Note: the PDK is modified. The flow below ran on ASAP7 with modified .lib files, in which the cells' delays, pin capacitances and power were randomly rescaled. The results are therefore not those of the original ASAP7. The other PDK files (.lef, .gds, wire RC) are unchanged.

### config.mk
export PLATFORM = asap7
export DESIGN_NAME = alu_operand_sequencer_flat
export DESIGN_NICKNAME = d
export VERILOG_FILES = /design/src/rtl/alu_operand_sequencer_if.sv /design/src/rtl/alu_operand_sequencer.sv /design/src/flat_wrapper.sv
export SDC_FILE = /design/constraint.sdc
export NUM_CORES = 1
export LEC_CHECK = 0
export ABC_AREA = 1
export BUFFER_PORTS_ARGS = -buffer_cell BUFx2_ASAP7_75t_R
export CAP_MARGIN = 20
export CORE_UTILIZATION = 54
export CORNER = TC
export DETAILED_ROUTE_END_ITERATION = 10
export GPL_ROUTABILITY_DRIVEN = 0
export PLACE_DENSITY = 0.81
export SETUP_SLACK_MARGIN = 10.0
export SYNTH_ARGS = -nofsm -noshare
export SYNTH_HDL_FRONTEND = slang
export SYNTH_SLANG_ARGS = --single-unit
export TC_NLDM_LIB_FILES = /design/modified/asap7sc7p5t_AO_RVT_TT_nldm_211120.lib /design/modified/asap7sc7p5t_INVBUF_RVT_TT_nldm_220122.lib /design/modified/asap7sc7p5t_OA_RVT_TT_nldm_211120.lib /design/modified/asap7sc7p5t_SIMPLE_RVT_TT_nldm_211120.lib /design/modified/asap7sc7p5t_SEQ_RVT_TT_nldm_220123.lib
export TNS_END_PERCENT = 5
### constraint.sdc
# times in ps, capacitances in fF
create_clock -name clk -period 330 [get_ports clk]
set_input_delay 0 -clock clk [delete_from_list [all_inputs] [get_ports clk]]
set_output_delay 0 -clock clk [all_outputs]
set_load 1 [all_outputs]
### src/rtl/alu_operand_sequencer_if.sv
// ALU-facing bus of the operand sequencer: operands/opcode/enable out, result/ready/flags back.
interface alu_operand_sequencer_if #(
    parameter int unsigned DW_IN  = 5,
    parameter int unsigned DW_OUT = 8,
    parameter int unsigned NO     = 4
);
    logic [DW_IN-1:0]  o_numberA;
    logic [DW_IN-1:0]  o_numberB;
    logic [NO-1:0]     o_control;
    logic              o_enable;
    logic [DW_OUT-1:0] i_result;
    logic              i_ready;
    logic [3:0]        i_flags;

    // Sequencer side: drives operands and enable, observes the ALU response.
    modport master (
        output o_numberA,
        output o_numberB,
        output o_control,
        output o_enable,
        input  i_result,
        input  i_ready,
        input  i_flags
    );

    // ALU side.
    modport slave (
        input  o_numberA,
        input  o_numberB,
        input  o_control,
        input  o_enable,
        output i_result,
        output i_ready,
        output i_flags
    );
endinterface

### src/rtl/alu_operand_sequencer.sv
// ALU operand sequencer: captures A, B and opcode from a shared switch bus on three
// load presses, enables the ALU, captures result/flags or times out to ERROR.
// Optional feature macro: ALU_SEQ_DEBOUNCE_EN (adds a stable-level debouncer on i_load).
module alu_operand_sequencer #(
    parameter int unsigned DW_IN     = 5,
    parameter int unsigned DW_OUT    = 8,
    parameter int unsigned NO        = 4,
    parameter int unsigned TIMEOUT   = 15
`ifdef ALU_SEQ_DEBOUNCE_EN
    ,
    parameter int unsigned DB_CYCLES = 16
`endif
) (
    input  logic                    clk,
    input  logic                    rst,
    input  logic [DW_IN-1:0]        i_switches,
    input  logic                    i_load,
    input  logic                    i_clear,
    alu_operand_sequencer_if.master alu,
    output logic [DW_OUT-1:0]       o_result,
    output logic [3:0]              o_flags,
    output logic                    o_done,
    output logic                    o_error,
    output logic [2:0]              o_state
);

    localparam int unsigned TW = $clog2(TIMEOUT + 1);
    localparam logic [TW-1:0] TCNT_LAST = TW'(TIMEOUT - 1);

    typedef enum logic [2:0] {
        S_LOAD_A  = 3'd0,
        S_LOAD_B  = 3'd1,
        S_LOAD_OP = 3'd2,
        S_EXEC    = 3'd3,
        S_DONE    = 3'd4,
        S_ERROR   = 3'd5
    } state_t;

    state_t            state_q, state_d;
    logic [DW_IN-1:0]  numa_q, numa_d;
    logic [DW_IN-1:0]  numb_q, numb_d;
    logic [NO-1:0]     ctl_q, ctl_d;
    logic [DW_OUT-1:0] res_q, res_d;
    logic [3:0]        flg_q, flg_d;
    logic [TW-1:0]     tcnt_q, tcnt_d;
    logic              en_q, en_d;
    logic              done_q, done_d;
    logic              err_q, err_d;

    logic s1_q, s2_q, s3_q;
    logic load_p;

    // Two-flop synchroniser for the asynchronous button plus one delay stage for edge detect.
    always_ff @(posedge clk) begin
        if (rst) begin
            s1_q <= 1'b0;
            s2_q <= 1'b0;
            s3_q <= 1'b0;
        end else begin
            s1_q <= i_load;
            s2_q <= s1_q;
            s3_q <= s2_q;
        end
    end

`ifdef ALU_SEQ_DEBOUNCE_EN
    localparam int unsigned DBW = $clog2(DB_CYCLES + 1);
    localparam logic [DBW-1:0] DB_LAST = DBW'(DB_CYCLES - 1);

    logic [DBW-1:0] db_cnt_q;
    logic           db_lvl_q;
    logic           db_lvl_prev_q;

    // Debounced level follows s2 only after it has held one value for DB_CYCLES cycles.
    always_ff @(posedge clk) begin
        if (rst) begin
            db_cnt_q      <= '0;
            db_lvl_q      <= 1'b0;
            db_lvl_prev_q <= 1'b0;
        end else begin
            db_lvl_prev_q <= db_lvl_q;
            if (s2_q != s3_q) begin
                db_cnt_q <= '0;
            end else if (db_cnt_q != DB_LAST) begin
                db_cnt_q <= db_cnt_q + DBW'(1);
            end else begin
                db_lvl_q <= s2_q;
            end
        end
    end

    assign load_p = db_lvl_q & ~db_lvl_prev_q;
`else
    assign load_p = s2_q & ~s3_q;
`endif

    // Next-state and datapath update; clear overrides any press or ALU response.
    always_comb begin
        state_d = state_q;
        numa_d  = numa_q;
        numb_d  = numb_q;
        ctl_d   = ctl_q;
        res_d   = res_q;
        flg_d   = flg_q;
        tcnt_d  = tcnt_q;

        if (i_clear) begin
            state_d = S_LOAD_A;
            numa_d  = '0;
            numb_d  = '0;
            ctl_d   = '0;
            res_d   = '0;
            flg_d   = '0;
        end else begin
            case (state_q)
                S_LOAD_A: begin
                    if (load_p) begin
                        numa_d  = i_switches;
                        state_d = S_LOAD_B;
                    end
                end
                S_LOAD_B: begin
                    if (load_p) begin
                        numb_d  = i_switches;
                        state_d = S_LOAD_OP;
                    end
                end
                S_LOAD_OP: begin
                    if (load_p) begin
                        ctl_d   = i_switches[NO-1:0];
                        tcnt_d  = '0;
                        state_d = S_EXEC;
                    end
                end
                S_EXEC: begin
                    // Presses here are dropped; only ready or terminal count leave EXEC.
                    if (alu.i_ready) begin
                        res_d   = alu.i_result;
                        flg_d   = alu.i_flags;
                        state_d = S_DONE;
                    end else if (tcnt_q == TCNT_LAST) begin
                        state_d = S_ERROR;
                    end else begin
                        tcnt_d = tcnt_q + TW'(1);
                    end
                end
                S_DONE: begin
                    // A press here starts the next sequence by capturing operand A.
                    if (load_p) begin
                        numa_d  = i_switches;
                        state_d = S_LOAD_B;
                    end
                end
                S_ERROR: begin
                    if (load_p) begin
                        state_d = S_LOAD_A;
                    end
                end
                default: begin
                    state_d = S_LOAD_A;
                end
            endcase
        end

        en_d   = (state_d == S_EXEC);
        done_d = (state_d == S_DONE);
        err_d  = (state_d == S_ERROR);
    end

    // State and datapath registers; reset has priority over clear and presses.
    always_ff @(posedge clk) begin
        if (rst) begin
            state_q <= S_LOAD_A;
            numa_q  <= '0;
            numb_q  <= '0;
            ctl_q   <= '0;
            res_q   <= '0;
            flg_q   <= '0;
            tcnt_q  <= '0;
            en_q    <= 1'b0;
            done_q  <= 1'b0;
            err_q   <= 1'b0;
        end else begin
            state_q <= state_d;
            numa_q  <= numa_d;
            numb_q  <= numb_d;
            ctl_q   <= ctl_d;
            res_q   <= res_d;
            flg_q   <= flg_d;
            tcnt_q  <= tcnt_d;
            en_q    <= en_d;
            done_q  <= done_d;
            err_q   <= err_d;
        end
    end

    assign alu.o_numberA = numa_q;
    assign alu.o_numberB = numb_q;
    assign alu.o_control = ctl_q;
    assign alu.o_enable  = en_q;
    assign o_result      = res_q;
    assign o_flags       = flg_q;
    assign o_done        = done_q;
    assign o_error       = err_q;
    assign o_state       = state_q;

endmodule

### src/flat_wrapper.sv
// flat-port wrapper written by rule: the top's interface ports become plain ports
module alu_operand_sequencer_flat 
#(
    parameter int unsigned DW_IN     = 5,
    parameter int unsigned DW_OUT    = 8,
    parameter int unsigned NO        = 4,
    parameter int unsigned TIMEOUT   = 15

)
  (clk, rst, i_switches, i_load, i_clear, o_result, o_flags, o_done, o_error, o_state, alu_o_numberA, alu_o_numberB, alu_o_control, alu_o_enable, alu_i_result, alu_i_ready, alu_i_flags);
  alu_operand_sequencer_if #(.DW_IN(DW_IN), .DW_OUT(DW_OUT), .NO(NO)) alu_i ();
  input  logic clk;
  input  logic rst;
  input  logic [DW_IN-1:0] i_switches;
  input  logic i_load;
  input  logic i_clear;
  output logic [DW_OUT-1:0] o_result;
  output logic [3:0] o_flags;
  output logic o_done;
  output logic o_error;
  output logic [2:0] o_state;
  output wire logic [$bits(alu_i.o_numberA)-1:0] alu_o_numberA;
  output wire logic [$bits(alu_i.o_numberB)-1:0] alu_o_numberB;
  output wire logic [$bits(alu_i.o_control)-1:0] alu_o_control;
  output wire logic [$bits(alu_i.o_enable)-1:0] alu_o_enable;
  input wire logic [$bits(alu_i.i_result)-1:0] alu_i_result;
  input wire logic [$bits(alu_i.i_ready)-1:0] alu_i_ready;
  input wire logic [$bits(alu_i.i_flags)-1:0] alu_i_flags;
  assign alu_o_numberA = alu_i.o_numberA;
  assign alu_o_numberB = alu_i.o_numberB;
  assign alu_o_control = alu_i.o_control;
  assign alu_o_enable = alu_i.o_enable;
  assign alu_i.i_result = alu_i_result;
  assign alu_i.i_ready = alu_i_ready;
  assign alu_i.i_flags = alu_i_flags;
  alu_operand_sequencer #(.DW_IN(DW_IN), .DW_OUT(DW_OUT), .NO(NO), .TIMEOUT(TIMEOUT)) u_core (.clk(clk), .rst(rst), .i_switches(i_switches), .i_load(i_load), .i_clear(i_clear), .alu(alu_i), .o_result(o_result), .o_flags(o_flags), .o_done(o_done), .o_error(o_error), .o_state(o_state));
endmodule
### asap7_excerpts/config.mk
# Excerpt of asap7/config.mk
# The design's config.mk overrides what is set with ?=.
export DONT_USE_CELLS          = *x1p*_ASAP7* *xp*_ASAP7*
export DONT_USE_CELLS          += SDF* ICG*
export IO_PLACER_H             ?= M4
export IO_PLACER_V             ?= M5
export PLACE_DENSITY ?= 0.60
export MIN_ROUTING_LAYER       ?= M2
export MIN_CLK_ROUTING_LAYER   ?= M4
export MAX_ROUTING_LAYER       ?= M7
### asap7_excerpts/tech.lef
# Excerpt of asap7/lef/asap7_tech_1x_201209.lef
LAYER M1
  TYPE ROUTING ;
  DIRECTION VERTICAL ;
  PITCH 0.036 ;
  WIDTH 0.018 ;
END M1
LAYER M2
  TYPE ROUTING ;
  DIRECTION HORIZONTAL ;
  WIDTH 0.018 ;
  PITCH 0.045 0.036 ;
END M2
LAYER M3
  TYPE ROUTING ;
  DIRECTION VERTICAL ;
  PITCH 0.036 ;
  WIDTH 0.018 ;
END M3
LAYER M4
  TYPE ROUTING ;
  DIRECTION HORIZONTAL ;
  PITCH 0.048 ;
  WIDTH 0.024 ;
END M4
LAYER M5
  TYPE ROUTING ;
  DIRECTION VERTICAL ;
  PITCH 0.048 ;
  WIDTH 0.024 ;
END M5
LAYER M6
  TYPE ROUTING ;
  DIRECTION HORIZONTAL ;
  PITCH 0.064 ;
  WIDTH 0.032 ;
END M6
LAYER M7
  TYPE ROUTING ;
  DIRECTION VERTICAL ;
  PITCH 0.064 ;
  WIDTH 0.032 ;
  TYPE ROUTING ;
  DIRECTION VERTICAL ;
END M7
# Excerpt of asap7/lef/asap7sc7p5t_28_R_1x_220121a.lef
SITE asap7sc7p5t
  CLASS CORE ;
  SIZE 0.054 BY 0.270 ;
END asap7sc7p5t
### asap7_excerpts/setRC.tcl
# Excerpt of asap7/setRC.tcl
# kohm/um and fF/um, for estimates until the routed wires are extracted.
set_layer_rc -layer M2 -resistance 4.62311E-02 -capacitance 1.84542E-01
set_layer_rc -layer M3 -resistance 3.63251E-02 -capacitance 1.53955E-01
set_layer_rc -layer M4 -resistance 2.03083E-02 -capacitance 1.89434E-01
set_layer_rc -layer M5 -resistance 1.93005E-02 -capacitance 1.71593E-01
set_layer_rc -layer M6 -resistance 1.18619E-02 -capacitance 1.76146E-01
set_layer_rc -layer M7 -resistance 1.25311E-02 -capacitance 1.47030E-01
set_wire_rc -signal -resistance 3.23151E-02 -capacitance 1.73323E-01
set_wire_rc -clock -resistance 5.13971E-02 -capacitance 1.44549E-01
### asap7_excerpts/modified/cells.lib
/* modified .lib: these are not the original PDK's values */
/* An excerpt, not the whole library; the values are the modified ones that the flow read. Cells:
   for some kinds of gate, the type with the most total area after synthesis (run 1). Some cells of
   the worst setup path after synthesis (run 1) are included. Delay tables are given for some arcs
   of that path, cut to the rows and columns near its slews and loads. The other tables are samples,
   cut to their first index points. Units and nominal conditions, the same in each file, are given
   once. Everything else is left out. */
/* /design/modified/asap7sc7p5t_AO_RVT_TT_nldm_211120.lib (modified) */
library (asap7sc7p5t_AO_RVT_TT_nldm_211120) {
  delay_model : table_lookup;
  capacitive_load_unit (1,ff);
  leakage_power_unit : "1pW";
  time_unit : "1ps";
  voltage_unit : "1V";
  nom_voltage : 0.7;
  lu_table_template (delay_template_7x7_x1) {
    variable_1 : input_net_transition;
    variable_2 : total_output_net_capacitance;
  }
  power_lut_template (power_template_7x7_x1) {
    variable_1 : input_transition_time;
    variable_2 : total_output_net_capacitance;
  }
  cell (AOI21x1_ASAP7_75t_R) {
    area : 0.11664;
    leakage_power () {
      value : 294.545;
    }
    pin (Y) {
      direction : output;
      function : "(!A1 * !B) + (!A2 * !B)";
      timing () {
        related_pin : "A2";
        timing_sense : negative_unate;
        timing_type : combinational;
        cell_fall (delay_template_7x7_x1) {
          index_1 ("10, 20, 40, 80");
          index_2 ("1.44, 2.88");
          values ( \
            "10.805, 14.8282", \
            "12.9606, 17.1698", \
            "16.276, 21.1777", \
            "20.9426, 27.0896" \
          );
        }
      }
      internal_power () {
        related_pin : "B";
        when : "(!A1 * !A2)";
        rise_power (power_template_7x7_x1) {
          index_1 ("5, 10");
          index_2 ("0.36, 0.72, 1.44");
          values ( \
            "0.149658, 0.151986, 0.154828", \
            "0.146268, 0.149164, 0.151785" \
          );
        }
      }
    }
    pin (A1) {
      direction : input;
      capacitance : 0.878891;
    }
    pin (A2) {
      direction : input;
      capacitance : 0.760998;
    }
    pin (B) {
      direction : input;
      capacitance : 0.896152;
    }
  }
}
/* /design/modified/asap7sc7p5t_INVBUF_RVT_TT_nldm_220122.lib (modified) */
library (asap7sc7p5t_INVBUF_RVT_TT_nldm_211120) {
  lu_table_template (delay_template_7x7_x1) {
    variable_1 : input_net_transition;
    variable_2 : total_output_net_capacitance;
  }
  power_lut_template (power_template_7x7_x1) {
    variable_1 : input_transition_time;
    variable_2 : total_output_net_capacitance;
  }
  cell (BUFx12f_ASAP7_75t_R) {
    area : 0.26244;
    pin (Y) {
      direction : output;
      function : "A";
      timing () {
        related_pin : "A";
        timing_sense : positive_unate;
        timing_type : combinational;
        cell_fall (delay_template_7x7_x1) {
          index_1 ("10, 20, 40");
          index_2 ("5.76, 11.52");
          values ( \
            "26.276, 29.708", \
            "31.3526, 34.772", \
            "40.0038, 43.5361" \
          );
        }
      }
    }
    pin (A) {
      direction : input;
      capacitance : 1.85088;
    }
  }
  cell (BUFx2_ASAP7_75t_R) {
    area : 0.0729;
    leakage_power () {
      value : 148.704;
    }
    pin (Y) {
      direction : output;
      function : "A";
    }
    pin (A) {
      direction : input;
      capacitance : 0.42208;
    }
  }
  cell (INVx1_ASAP7_75t_R) {
    area : 0.04374;
    leakage_power () {
      value : 72.1339;
    }
    pin (Y) {
      direction : output;
      function : "!A";
      timing () {
        related_pin : "A";
        timing_sense : negative_unate;
        timing_type : combinational;
        cell_fall (delay_template_7x7_x1) {
          index_1 ("20, 40, 80");
          index_2 ("0.72, 1.44, 2.88");
          values ( \
            "14.2496, 18.8578, 25.9464", \
            "18.7093, 25.1299, 34.6623", \
            "24.4741, 33.4422, 46.8072" \
          );
        }
      }
      internal_power () {
        related_pin : "A";
        rise_power (power_template_7x7_x1) {
          index_1 ("5, 10");
          index_2 ("0.72, 1.44");
          values ( \
            "0.0765929, 0.0785969", \
            "0.0732293, 0.0751199" \
          );
        }
      }
    }
    pin (A) {
      direction : input;
      capacitance : 0.495942;
    }
  }
}
/* /design/modified/asap7sc7p5t_SIMPLE_RVT_TT_nldm_211120.lib (modified) */
library (asap7sc7p5t_SIMPLE_RVT_TT_nldm_211120) {
  lu_table_template (delay_template_7x7_x1) {
    variable_1 : input_net_transition;
    variable_2 : total_output_net_capacitance;
  }
  cell (AND3x1_ASAP7_75t_R) {
    area : 0.08748;
    leakage_power () {
      value : 125.95;
    }
    pin (Y) {
      direction : output;
      function : "(A * B * C)";
      timing () {
        related_pin : "A";
        timing_sense : positive_unate;
        timing_type : combinational;
        cell_rise (delay_template_7x7_x1) {
          index_1 ("5, 10");
          index_2 ("0.72, 1.44");
          values ( \
            "28.4742, 33.3913", \
            "30.1587, 35.1373" \
          );
        }
      }
    }
    pin (A) {
      direction : input;
      capacitance : 0.53078;
    }
    pin (B) {
      direction : input;
      capacitance : 0.497714;
    }
    pin (C) {
      direction : input;
      capacitance : 0.497061;
    }
  }
  cell (NAND3x1_ASAP7_75t_R) {
    area : 0.16038;
    leakage_power () {
      value : 153.252;
    }
    pin (Y) {
      direction : output;
      function : "(!A) + (!B) + (!C)";
    }
    pin (A) {
      direction : input;
      capacitance : 1.09954;
    }
    pin (B) {
      direction : input;
      capacitance : 1.07128;
    }
    pin (C) {
      direction : input;
      capacitance : 1.0268;
    }
  }
  cell (NAND3x2_ASAP7_75t_R) {
    area : 0.2916;
    pin (Y) {
      direction : output;
      function : "(!A) + (!B) + (!C)";
      timing () {
        related_pin : "B";
        timing_sense : negative_unate;
        timing_type : combinational;
        cell_rise (delay_template_7x7_x1) {
          index_1 ("20, 40");
          index_2 ("5.76, 11.52");
          values ( \
            "28.1562, 40.4013", \
            "35.9917, 48.2517" \
          );
        }
      }
    }
    pin (A) {
      direction : input;
      capacitance : 2.24726;
    }
    pin (B) {
      direction : input;
      capacitance : 2.19671;
    }
    pin (C) {
      direction : input;
      capacitance : 2.02697;
    }
  }
  cell (NOR2x1_ASAP7_75t_R) {
    area : 0.08748;
    leakage_power () {
      value : 153.457;
    }
    pin (Y) {
      direction : output;
      function : "(!A * !B)";
      timing () {
        related_pin : "A";
        timing_sense : negative_unate;
        timing_type : combinational;
        cell_rise (delay_template_7x7_x1) {
          index_1 ("5, 10");
          index_2 ("0.72, 1.44");
          values ( \
            "15.1937, 19.7867", \
            "17.6552, 22.2845" \
          );
        }
      }
    }
    pin (A) {
      direction : input;
      capacitance : 0.981333;
    }
    pin (B) {
      direction : input;
      capacitance : 0.996836;
    }
  }
  cell (OR3x1_ASAP7_75t_R) {
    area : 0.08748;
    leakage_power () {
      value : 147.192;
    }
    pin (Y) {
      direction : output;
      function : "(A) + (B) + (C)";
      timing () {
        related_pin : "A";
        timing_sense : positive_unate;
        timing_type : combinational;
        cell_rise (delay_template_7x7_x1) {
          index_1 ("5, 10");
          index_2 ("0.72, 1.44, 2.88");
          values ( \
            "18.8927, 23.2383, 31.4966", \
            "21.2722, 25.6096, 33.8809" \
          );
        }
      }
    }
    pin (A) {
      direction : input;
      capacitance : 0.66249;
    }
    pin (B) {
      direction : input;
      capacitance : 0.619429;
    }
    pin (C) {
      direction : input;
      capacitance : 0.61975;
    }
  }
  cell (XNOR2x2_ASAP7_75t_R) {
    area : 0.16038;
    leakage_power () {
      value : 312.229;
    }
    pin (Y) {
      direction : output;
      function : "(A * B) + (!A * !B)";
      timing () {
        related_pin : "A";
        timing_sense : positive_unate;
        timing_type : combinational;
        when : "B";
        cell_rise (delay_template_7x7_x1) {
          index_1 ("5, 10");
          index_2 ("1.44, 2.88");
          values ( \
            "21.8972, 25.5927", \
            "23.0518, 26.7467" \
          );
        }
      }
    }
    pin (A) {
      direction : input;
      capacitance : 0.933749;
    }
    pin (B) {
      direction : input;
      capacitance : 0.902734;
    }
  }
}
/* /design/modified/asap7sc7p5t_SEQ_RVT_TT_nldm_220123.lib (modified) */
library (asap7sc7p5t_SEQ_RVT_TT_nldm_220123) {
  lu_table_template (delay_template_7x7) {
    variable_1 : input_net_transition;
    variable_2 : total_output_net_capacitance;
  }
  power_lut_template (passive_power_template_7x1) {
    variable_1 : input_transition_time;
  }
  cell (DFFHQNx1_ASAP7_75t_R) {
    area : 0.2916;
    leakage_power () {
      value : 516.908;
    }
    pin (QN) {
      direction : output;
      function : "IQN";
      timing () {
        related_pin : "CLK";
        timing_sense : non_unate;
        timing_type : rising_edge;
        cell_rise (delay_template_7x7) {
          index_1 ("5, 10");
          index_2 ("2.88, 5.76, 11.52");
          values ( \
            "76.4095, 93.4432, 123.696", \
            "78.6276, 95.659, 125.912" \
          );
        }
      }
    }
    pin (CLK) {
      direction : input;
      capacitance : 0.450999;
      internal_power () {
        when : "(!D * !QN)";
        fall_power (passive_power_template_7x1) {
          index_1 ("5, 10");
          values ( \
            "0.309872, 0.308019" \
          );
        }
      }
    }
    pin (D) {
      direction : input;
      capacitance : 0.530881;
    }
    ff (IQN,IQNN) {
      clocked_on : "CLK";
      next_state : "!D";
    }
  }
}
Results with the modified .lib:
Yosys cells after proc, flatten, opt, wreduce, memory -nomap -nowiden
Index checks and enable logic that the tools add are counted.
{ "classes": {"addsub": 1, "multipliers": 0, "div": 0, "order_cmp": 0, "eq_ne": 12, "n_shift": 0, "n_mux": 12, "n_bitwise": 3, "n_reduce_logical": 9} }
{ "ops": {"columns": ["cell", "count"], "rows": [
  ["$mux 3", 7],
  ["$pmux 3 s5", 1],
  ["$eq 3x3->1 const B", 4],
  ["$mux 4", 3],
  ["$eq 3x2->1 const B", 3],
  ["$pmux 4 s2", 1],
  ["$reduce_and 2->1", 4],
  ["$reduce_and 5->1", 1],
  ["$add 4x1->4 const B", 1],
  ["$eq 4x4->1 const B", 1],
  ["$ne 2x2->1 const B", 2],
  ["$reduce_or 2->1", 2],
  ["$eq 3x1->1 const B", 1],
  ["$logic_not 3->1", 1],
  ["$ne 2x1->1 const B", 1],
  ["$not 1->1", 2],
  ["$reduce_bool 2->1", 1],
  ["$and 1x1->1", 1]
]} }
{ "totals": {"reg_bits": 39, "latch_bits": 0, "ram_bits": 0, "rom_bits": 0, "inputBits": 22, "out_inout_bits": 32, "wordCells": 50, "mem_count": 0} }

Depth between registers and ports, before layout
Gate-level depths: netlist (run 1).
{ "depth": {"depth_word": 6, "mapped_depth": 9, "mapped_depth_nobuf": 9} }

Worst setup path before layout (run 1)
No wires, ideal clock.
{ "synth_path": {"path_type": "reg-to-reg", "start": "reg u_core.state_q[1], in the netlist u_core.o_state[1]", "end": "reg u_core.tcnt_q[1]", "setup_time_ps": 27.1, "t_arrival_ps": 264.3, "required_ps": 302.9, "slack_ps": 38.6, "stages_incl_launch_ff": 10, "path_buffers": 1, "period_less_slack_ps": 291.4, "cell_sequence": "DFFHQNx1 -> INVx5 -> NAND3x2 -> INVx5 -> AOI21x1 -> AOI21x1 -> BUFx12f -> AOI21x1 -> INVx1 -> AOI21x1"} }
{ "synth_between": {"elab_chain_cells": 3, "elab_cells_between_ends": 8, "classes_between": "eq/ne: 5; mux: 1; reduce/logical: 2"} }
{ "synth_rtl": {"columns": ["element", "line", "text"], "rows": [
  ["start, declared", "alu_operand_sequencer.sv:39", "state_t state_q, state_d;"],
  ["start signal, assigned", "alu_operand_sequencer.sv:184", "state_q <= state_d;"],
  ["$eq 3x2->1", "alu_operand_sequencer.sv:115", "case (state_q)"],
  ["$ne 2x2->1 (no line), or another cell as far along", null, null],
  ["$reduce_and 5->1 (no line)", null, null],
  ["end signal, assigned", "alu_operand_sequencer.sv:190", "tcnt_q <= tcnt_d;"],
  ["end, declared", "alu_operand_sequencer.sv:45", "logic [TW-1:0] tcnt_q, tcnt_d;"]
]} }
Parallel ways exist; a longest one is shown, timed or not.
A chain may end at the register's enable or synchronous reset.

Final worst setup path (run 1)
{ "layout_path": {"start": "reg u_core.state_q[1], in the netlist u_core.o_state[1]", "end": "reg u_core.tcnt_q[2]"} }
Same word-level chain as after synthesis.

The excerpt's cells in the synthesized netlist (run 1)
{ "synth_cells_by_type": {"columns": ["cell", "count", "total_area_um2"], "rows": [
  ["DFFHQNx1", 39, 11.372],
  ["AOI21x1", 29, 3.383],
  ["INVx1", 54, 2.362],
  ["AND3x1", 15, 1.312],
  ["NAND3x1", 8, 1.283],
  ["OR3x1", 12, 1.050],
  ["NOR2x1", 9, 0.787],
  ["BUFx2", 7, 0.510],
  ["NAND3x2", 1, 0.292],
  ["BUFx12f", 1, 0.262],
  ["XNOR2x2", 1, 0.160],
  ["other types (12)", 52, 4.870],
  ["all cells", 228, 27.644]
]} }

Cell delays on the worst setup path before layout (run 1)
No wires, ideal clock.
{ "synth_path_start": {"path_type": "reg-to-reg", "launch_clock_arrival_ps": 0.0} }
{ "synth_arcs": {"columns": ["cell", "arc", "edges", "input_transition_ps", "output_load_fF", "arc_delay_ps", "out_arrival_ps"], "rows": [
  ["DFFHQNx1", "CLK->QN", "rise->rise", 0.0, 4.39, 83.1, 83.1],
  ["INVx5", "A->Y", "rise->fall", 63.4, 5.62, 26.0, 109.1],
  ["NAND3x2", "B->Y", "fall->rise", 29.6, 6.69, 33.9, 143.0],
  ["INVx5", "A->Y", "rise->fall", 46.3, 4.31, 20.3, 163.3],
  ["AOI21x1", "A2->Y", "fall->rise", 22.5, 1.23, 16.3, 179.6],
  ["AOI21x1", "A2->Y", "rise->fall", 21.2, 1.85, 14.4, 194.0],
  ["BUFx12f", "A->Y", "fall->fall", 19.6, 8.99, 33.0, 227.1],
  ["AOI21x1", "A1->Y", "fall->rise", 15.6, 0.50, 10.8, 237.9],
  ["INVx1", "A->Y", "rise->fall", 20.8, 0.76, 14.7, 252.6],
  ["AOI21x1", "A2->Y", "fall->rise", 15.2, 0.53, 11.7, 264.3]
]} }
{ "synth_capture": {"t_arrival_ps": 264.3, "required_ps": 302.9, "slack_ps": 38.6} }

Results with the modified .lib:
==> results.toml, run 1 <==
[outcome]
status = "finished clean"

[layout]
nFillCells = 255
drive_above_1_share_pct = 37.0
layout_common_cells = "BUFx2, INVx1, DFFHQNx1"
multi_input_area_um2 = 12.5
final_common_cell = "BUFx2"
num_antenna_cells = 0
syn_to_final_growth_pct = 30.1
final_cells = 374
finalNetCount = 343
final-seq-area_um2 = 11.4
stdcell_area_um2 = 36.0

[clocking]
clock-root-buffer = "BUFx2"
cts-buffers-inserted = 5
cts_tree = "done"
cts_sinks = 39
clk_latency_ps = 78
htree_num_levels = 2
max-clock-path-buffers = 2
clk_pin_slew_worst_paths_ps = 51

[worst_setup_path]
crit_end = "u_core.tcnt_q[2]"
path_class = "flip-flop to flip-flop"
path_max_fanout = 16
crit_required_ps = 389
startpoint = "u_core.o_state[1]"
r2r-end = "u_core.tcnt_q[2]"
worstPathArrival_ps = 367
startpoint_type = "flip-flop"
r2r_slack_ps = 23
cp-end-kind = "flip-flop"
worstReg2RegStart = "u_core.o_state[1]"
reg2regPathDepth = 8

[route]
viasPerCell = 5.67
drt_iter0_markers = 34
ant_nets = 0
wl_m4_um = 38
m3_length_um = 264
wl_per_cell_um = 1.39
num_vias = 2119
wirelength_um = 520
drc = 0
wirelength_m2_um = 184
dr.pass1.iters = 2

[global_route]
grtUsageTotal_pct = 7.97
grt_max_degree = 17
grt-ovfl-total = 0
grt_pass1_wl_um = 868
grt_pass1_vias = 1997

[synth]
postSynthAreaPerCell_um2 = 0.121
synth-seq-cells = 39
syn_nets = 250
ys_seq_area_share_pct = 41.1
yosys.cell_types.count = 23
yosys_warnings = 1
synth_cells = 228
netlist_area_um2 = 27.6

[sta]
fmax_mhz = 3260
final.setup_skew_ps = 7.85
rsz0062_at_grt = "true"
tightest_slew_ps = 87.4
post-route-period-util_pct = 93.0
relSlewSlack_pct = 72.7
setup_tns_ps = 0
drv_slew = 0
finalSetupViolations = 0
finalHoldViolations = 0
fin_crit_ps = 307

[placement]
dp.cells = 326
port_buffers = 53
postPlaceCellArea_um2 = 32.3
hpwl_um = 362

[hold_path]
hp-class = "input port to flip-flop"
hold_start = "i_switches[4]"

[power_and_ir_drop]
power.density_mw_per_mm2 = 4410
ir_worst_vdd_uv = 1580
leakage_uw = 0.0556

[die]
fp.dieW_um = 9.15
rows = 26
start_util_pct = 55.2
core_um2 = 50.0
die_area_um2 = 83.8
die_y_um = 9.15
io_pins = 54

[flow_run]
drv_cap = 0
==> logic make-up (layout without fill, tap and decap cells) <==
kind of cell    after synthesis  after routing  share of synthesized area [%]
compound gates               58             59                           22.0
xor+xnor                      1              1                          0.580
buf+inv                      71            164                           14.1
flops                        39             39                           41.1
simple gates                 59             59                           22.2
==> sequential cells by signal, indices dropped and copies added (netlist names), 3 cells and up <==
register / cells
u_core.alu.o_control: 4
u_core.alu.o_numberA: 5
u_core.alu.o_numberB: 5
u_core.o_flags: 4
u_core.o_result: 8
u_core.o_state: 3
u_core.tcnt_q: 4
==> layer usage <==
| layer | global-route usage [%] | part of all wire (%) | up-vias |
|---|---|---|---|
| M7 | 0 | 0 | - |
| M6 | 0 | 0 | 0 |
| M5 | 3.90 | 6.2 | 0 |
| M4 | 2.97 | 7.3 | 42 |
| M3 | 15.9 | 51 | 101 |
| M2 | 16.0 | 35 | 1081 |
| M1 | - | - | 895 |
==> per-stage QoR <==
stage,power (uW),hold WS [ps],utilization (%),worst slack [ps]
after floorplan,89.4,5.84,-,38.6
after global placement,94.1,33.0,64.6,25.9
after detailed placement,94.2,33.3,64.6,18.8
after CTS,158,0.632,70.7,15.7
after global routing,164,0.584,71.9,8.52
final,158,1.62,71.9,23.0
==> synthesized netlist by cell type <==
library cell	count	area, um2
AO21x1	27	2.36
AOI211x1	2	0.350
OR3x1	12	1.05
AND2x4	1	0.146
BUFx12f	1	0.262
INVx3	2	0.146
AND2x2	3	0.262
NOR2x1	9	0.787
BUFx2	7	0.510
NAND3x1	8	1.28
AND3x1	15	1.31
INVx5	2	0.204
INVx1	54	2.36
NAND3x2	1	0.292
XNOR2x2	1	0.160
BUFx3	3	0.262
INVx2	1	0.0583
NAND2x1	7	0.612
DFFHQNx1	39	11.4
INVx4	1	0.0875
AOI21x1	29	3.38
NAND2x2	2	0.292
OR2x2	1	0.0875
==> how the worst min path moves through the flow <==
stage	to	slack [ps]	depth (start not counted)
global placement	u_core.s1_q	33	3
floorplan	u_core.s1_q	6	2
detailed placement	u_core.s1_q	33	3
finish	u_core.alu.o_numberA[4]	2	6
global route	u_core.o_result[1]	0.6	4
CTS	u_core.o_result[3]	0.6	4
==> cell type report <==
cell class	instances	share of cell area, %
Multi-Input combinational cell	119	34.8
Sequential cell	39	31.6
Timing Repair Buffer	96	19.7
Inverter	60	7.95
Tap cell	52	4.22
Clock buffer	7	1.58
Clock inverter	1	0.203
==> critical path, cell delays in order (launching register included) <==
cell and delay [ps]:
DFFHQNx1 101, INVx5 26, NAND3x2 26, INVx5 29, NAND3x1 30, NAND2x2 29, AOI21x1 17, INVx1 16
AOI21x1 12
==> power breakdown <==
group	total [uW]	switching, uW	internal, uW	leakage (uW)
logic	20.7	11.5	9.15	0.0356
clock network	61.7	42.5	19.2	0.000740
registers	75.9	0.596	75.3	0.0192
==> timing repair <==
action                                  in CTS  in global routing
setup buffers                                0                  1
gates resized for setup                      0                  0
hold buffers                                33                  5
endpoints found under the setup margin       0                  4
endpoints found under the hold margin       38                 10
(Power assumes the default switching activity.)
==> run 2: changes to the inputs <==
Settings changed: PLACE_DENSITY 0.81 to default, PLACE_DENSITY_LB_ADDON from default to 0.3.
Results with the modified .lib:
==> results.toml, run 2 (same netlist as run 1, synthesis figures left out) <==
[power_and_ir_drop]
power.density_mw_per_mm2 = 4540
leakage_uw = 0.0560
ir_worst_vdd_uv = 1140

[route]
wirelength_m2_um = 187
m3_length_um = 231
wl_per_cell_um = 1.31
drt_iter0_markers = 27
wl_m4_um = 40
dr.pass1.iters = 2
wirelength_um = 495
num_vias = 2101
ant_nets = 0
viasPerCell = 5.56
drc = 0

[sta]
post-route-period-util_pct = 92.0
relSlewSlack_pct = 70.3
fmax_mhz = 3290
setup_tns_ps = 0
final.setup_skew_ps = 6.07
drv_slew = 0
finalSetupViolations = 0
fin_crit_ps = 304
rsz0062_at_grt = "false"
tightest_slew_ps = 95.2
finalHoldViolations = 0

[clocking]
clk_latency_ps = 77
max-clock-path-buffers = 2
cts_tree = "done"
cts-buffers-inserted = 5
cts_resized = 0
htree_num_levels = 2
clock-root-buffer = "BUFx2"
postCtsSetupBuffers = 0
cts_sinks = 39
clk_pin_slew_worst_paths_ps = 51

[hold_path]
hp-class = "input port to flip-flop"
min_to = "u_core.alu.o_numberB[4]"
whs_path_depth = 6
hold_start = "i_switches[4]"

[layout]
final_cells = 378
layout_common_cells = "BUFx2, INVx1, DFFHQNx1"
nFillCells = 250
finalNetCount = 347
final_common_cell = "BUFx2"
drive_above_1_share_pct = 38.0
largest_register_ffs = 8
num_antenna_cells = 0
syn_to_final_growth_pct = 31.4

[die]
die_area_um2 = 83.8
fp.dieW_um = 9.15
die_y_um = 9.15
io_pins = 54
rows = 26
core_um2 = 50.0
start_util_pct = 55.2

[global_route]
grt_pass1_vias = 2024
grt_use_m3_pct = 14.5
grt-ovfl-total = 0
use_m4_pct = 2.54
grt_max_degree = 17
busiest_layer = "M2"
grtUsagem2_pct = 15.9
grtUsageTotal_pct = 7.54
grt_pass1_wl_um = 832

[worst_setup_path]
path_max_fanout = 16
worstPathCellList = "NAND3x2, INVx5, NAND3x1, NAND2x2, AOI21x1, INVx1, AOI21x1"
cp_slowest_cell = "DFFHQNx1"
startpoint_type = "flip-flop"
worstPathArrival_ps = 362
reg2regPathDepth = 7
r2r-end = "u_core.tcnt_q[1]"
crit_top_cell = "AOI21x1"
worstReg2RegStart = "u_core.o_state[2]"
r2r_slack_ps = 26
crit_required_ps = 389
cpPeakStageDelay_ps = 109
cp-end-kind = "flip-flop"
path_class = "flip-flop to flip-flop"

[placement]
dp.cells = 327
hpwl_um = 354
port_buffers = 53

[flow_run]
drv_cap = 0

[outcome]
status = "finished clean"
==> run 2: cell types whose count changed in the layout (fill, tap and decap cells not counted), sizes merged <==
cell,change
BUF,+5
AOI21,-1
==> run 2: area by class of cell <==
cell class / instances / area [um2] / share of cell area, %
multi-input combinational: 118 / 12.4 / 34.1
sequential: 39 / 11.4 / 31.3
timing repair buffer: 101 / 7.44 / 20.5
inverter: 60 / 2.86 / 7.87
tap: 52 / 1.52 / 4.18
clock buffer: 7 / 0.656 / 1.81
clock inverter: 1 / 0.102 / 0.281
==> run 2: worst max-delay path by stage <==
| stage | start | to | slack, ps |
|---|---|---|---|
| 3_5_place_dp | u_core.o_state[1] | u_core.o_error | 34 |
| 6_report | u_core.o_state[2] | u_core.tcnt_q[1] | 26 |
| 3_3_place_gp | u_core.o_state[1] | u_core.o_error | 38 |
| 2_1_floorplan | u_core.o_state[1] | u_core.tcnt_q[1] | 39 |
| 5_1_grt | u_core.s2_q | u_core.alu.o_numberA[3] | 12 |
| 4_1_cts | u_core.o_state[2] | u_core.tcnt_q[2] | 27 |
==> run 2: report_power, final <==
part	switching [uW]	internal, uW
registers	0.590	75.3
clock network	44.3	23.4
logic	11.4	9.64
total	56.3	108
==> run 2: stage by stage <==
stage / worst slack [ps] / hold slack (ps) / power (uW) / instance area, um2 / util [%]
final: 26.4 / 3.19 / 165 / 36.3 / 72.6
after global routing: 12.1 / 1.78 / 171 / 36.3 / 72.6
after CTS: 26.5 / 0.113 / 165 / 35.9 / 71.7
after detailed placement: 33.7 / 33.5 / 94.1 / 32.4 / 64.8
after global placement: 37.7 / 33.2 / 94.1 / 32.4 / 64.8
after floorplan: 38.6 / 5.84 / 89.4 / 27.6 / -
==> run 2: timing repair <==
| item | 4_1_cts | 5_1_grt |
|---|---|---|
| endpoints found under the hold margin | 38 | 6 |
| hold buffers | 37 | 6 |
| setup endpoints to repair | 0 | 0 |
==> run 2: metal layers <==
layer | part of all wire [%] | vias up
M7 | 0 | -
M6 | 0 | 0
M5 | 7.1 | 0
M4 | 8.1 | 41
M3 | 47 | 120
M2 | 38 | 1039
M1 | - | 901
==> run 2: critical path, delay by kind of cell, from the launching register on <==
kind                   cells  cell delay, ps
flip-flops                 1             109
AND/OR/NAND/NOR            3             100
buffers and inverters      2              45
AO/OA/AOI/OAI              2              30
==> run 3: changes to the inputs <==
Settings changed: CORE_ASPECT_RATIO from default to 2.
Results with the modified .lib:
==> results.toml, run 3 (same netlist as run 1, synthesis figures left out) <==
[outcome]
status = "finished clean"

[layout]
multi_input_area_um2 = 12.5
final_cells = 401
drive_above_1_share_pct = 37.9
layout_common_cells = "BUFx2, INVx1, DFFHQNx1"
finalNetCount = 348
final_common_cell = "BUFx2"
num_antenna_cells = 0
final-seq-area_um2 = 11.4
nFillCells = 268
syn_to_final_growth_pct = 34.6
largest_register_ffs = 8

[worst_setup_path]
startpoint_type = "flip-flop"
path_max_fanout = 16
crit_buf_inv = 3
cp_slowest_cell = "DFFHQNx1"
r2r_slack_ps = 19
cp_top_family = "flip-flops"
crit_required_ps = 389
path_class = "flip-flop to flip-flop"
worstPathCellList = "INVx5, NAND3x2, INVx5, NAND3x1, NAND2x2, AOI21x1, INVx1, AOI21x1"
cpPeakStageDelay_ps = 103
cp-end-kind = "flip-flop"
worstPathArrival_ps = 370

[die]
die_area_um2 = 85.5
start_util_pct = 55.1
io_pins = 54
core_um2 = 50.2
die_y_um = 12.1
fp.dieW_um = 7.06
rows = 37

[clocking]
cts-buffers-inserted = 5
cts_sinks = 39
cts_tree = "done"
max-clock-path-buffers = 2
postCtsSetupBuffers = 0
cts_resized = 0
htree_num_levels = 2
clock-root-buffer = "BUFx2"
clk_latency_ps = 79
clk_pin_slew_worst_paths_ps = 53

[sta]
tightest_slew_ps = 84.9
setup_tns_ps = 0
finalSetupViolations = 0
finalHoldViolations = 0
final.setup_skew_ps = 7.27
relSlewSlack_pct = 73.5
post-route-period-util_pct = 94.3
fin_crit_ps = 311
fin_ws_ps = 18.7
drv_slew = 0
rsz0062_at_grt = "true"
fmax_mhz = 3210

[placement]
dp.cells = 348
hpwl_um = 387
pre_cts_ws_ps = 18.0
port_buffers = 53

[power_and_ir_drop]
ir_worst_vdd_uv = 3430
power.density_mw_per_mm2 = 4680
leakage_uw = 0.0563
finalPower_uw = 174

[global_route]
grtUsageTotal_pct = 7.90
grt_pass1_vias = 2127
grt_pass1_wl_um = 879
grt_max_degree = 17
grt-ovfl-total = 0

[route]
num_vias = 2083
dr.max_layer_used = "M5"
ant_nets = 0
wirelength_um = 512
wirelength_m2_um = 156
wl_m4_um = 38
m3_length_um = 295
drc = 0
dr.pass1.iters = 2
wl_per_cell_um = 1.28
drt_iter0_markers = 43
viasPerCell = 5.19

[flow_run]
drv_cap = 0

[hold_path]
hp-class = "input port to flip-flop"
==> run 3: through the flow <==
step	cell area (um2)	util [%]	hold WS, ps
CTS	37.0	73.8	0.205
floorplan	27.6	-	5.84
detailed placement	33.0	65.7	33.0
global placement	33.0	65.7	32.1
finish	37.2	74.2	2.04
global route	37.2	74.2	0.399
==> run 3: layout make-up <==
type	instances	share of cell area [%]
clock buffers	7	2.23
clock inverters	1	0.196
inverters	60	7.68
multi-input cells	119	33.6
flip-flops and latches	39	30.6
well taps	74	5.80
repair buffers	101	19.9
==> run 3: power by group <==
group | switching, uW | internal, uW | total (uW) | leakage [uW]
clock network | 44.9 | 31.8 | 76.7 | 0.00126
logic | 11.6 | 9.77 | 21.4 | 0.0358
registers | 0.615 | 75.3 | 76.0 | 0.0192
==> run 3: path summary, 6_finish.rpt <==
path	start	endpoint	cells past startpoint
setup reg to reg	u_core.o_state[1]	u_core.tcnt_q[0]	8
hold / removal	alu_i_result[6]	u_core.o_result[6]	4
hold reg to reg	u_core.alu.o_numberB[3]	u_core.alu.o_numberB[3]	1
setup / recovery	u_core.o_state[1]	u_core.tcnt_q[0]	8
==> run 3: repair_timing <==
action / in CTS / in global routing
endpoints found under the hold margin: 38 / 2
endpoints found under the setup margin: 0 / 12
hold buffers: 43 / 1
==> run 3: worst reg2reg max path, stage delays in order (launching register included) <==
cell	delay, ps
DFFHQNx1	103
INVx5	27
NAND3x2	27
INVx5	29
NAND3x1	30
NAND2x2	30
AOI21x1	19
INVx1	16
AOI21x1	12
==> run 3: routing by layer <==
metal  track usage, %  vias up
M1                  -      905
M4               2.89       30
M3               18.7       89
M6                  0        0
M5               3.15        0
M7                  0        -
M2               13.1     1059
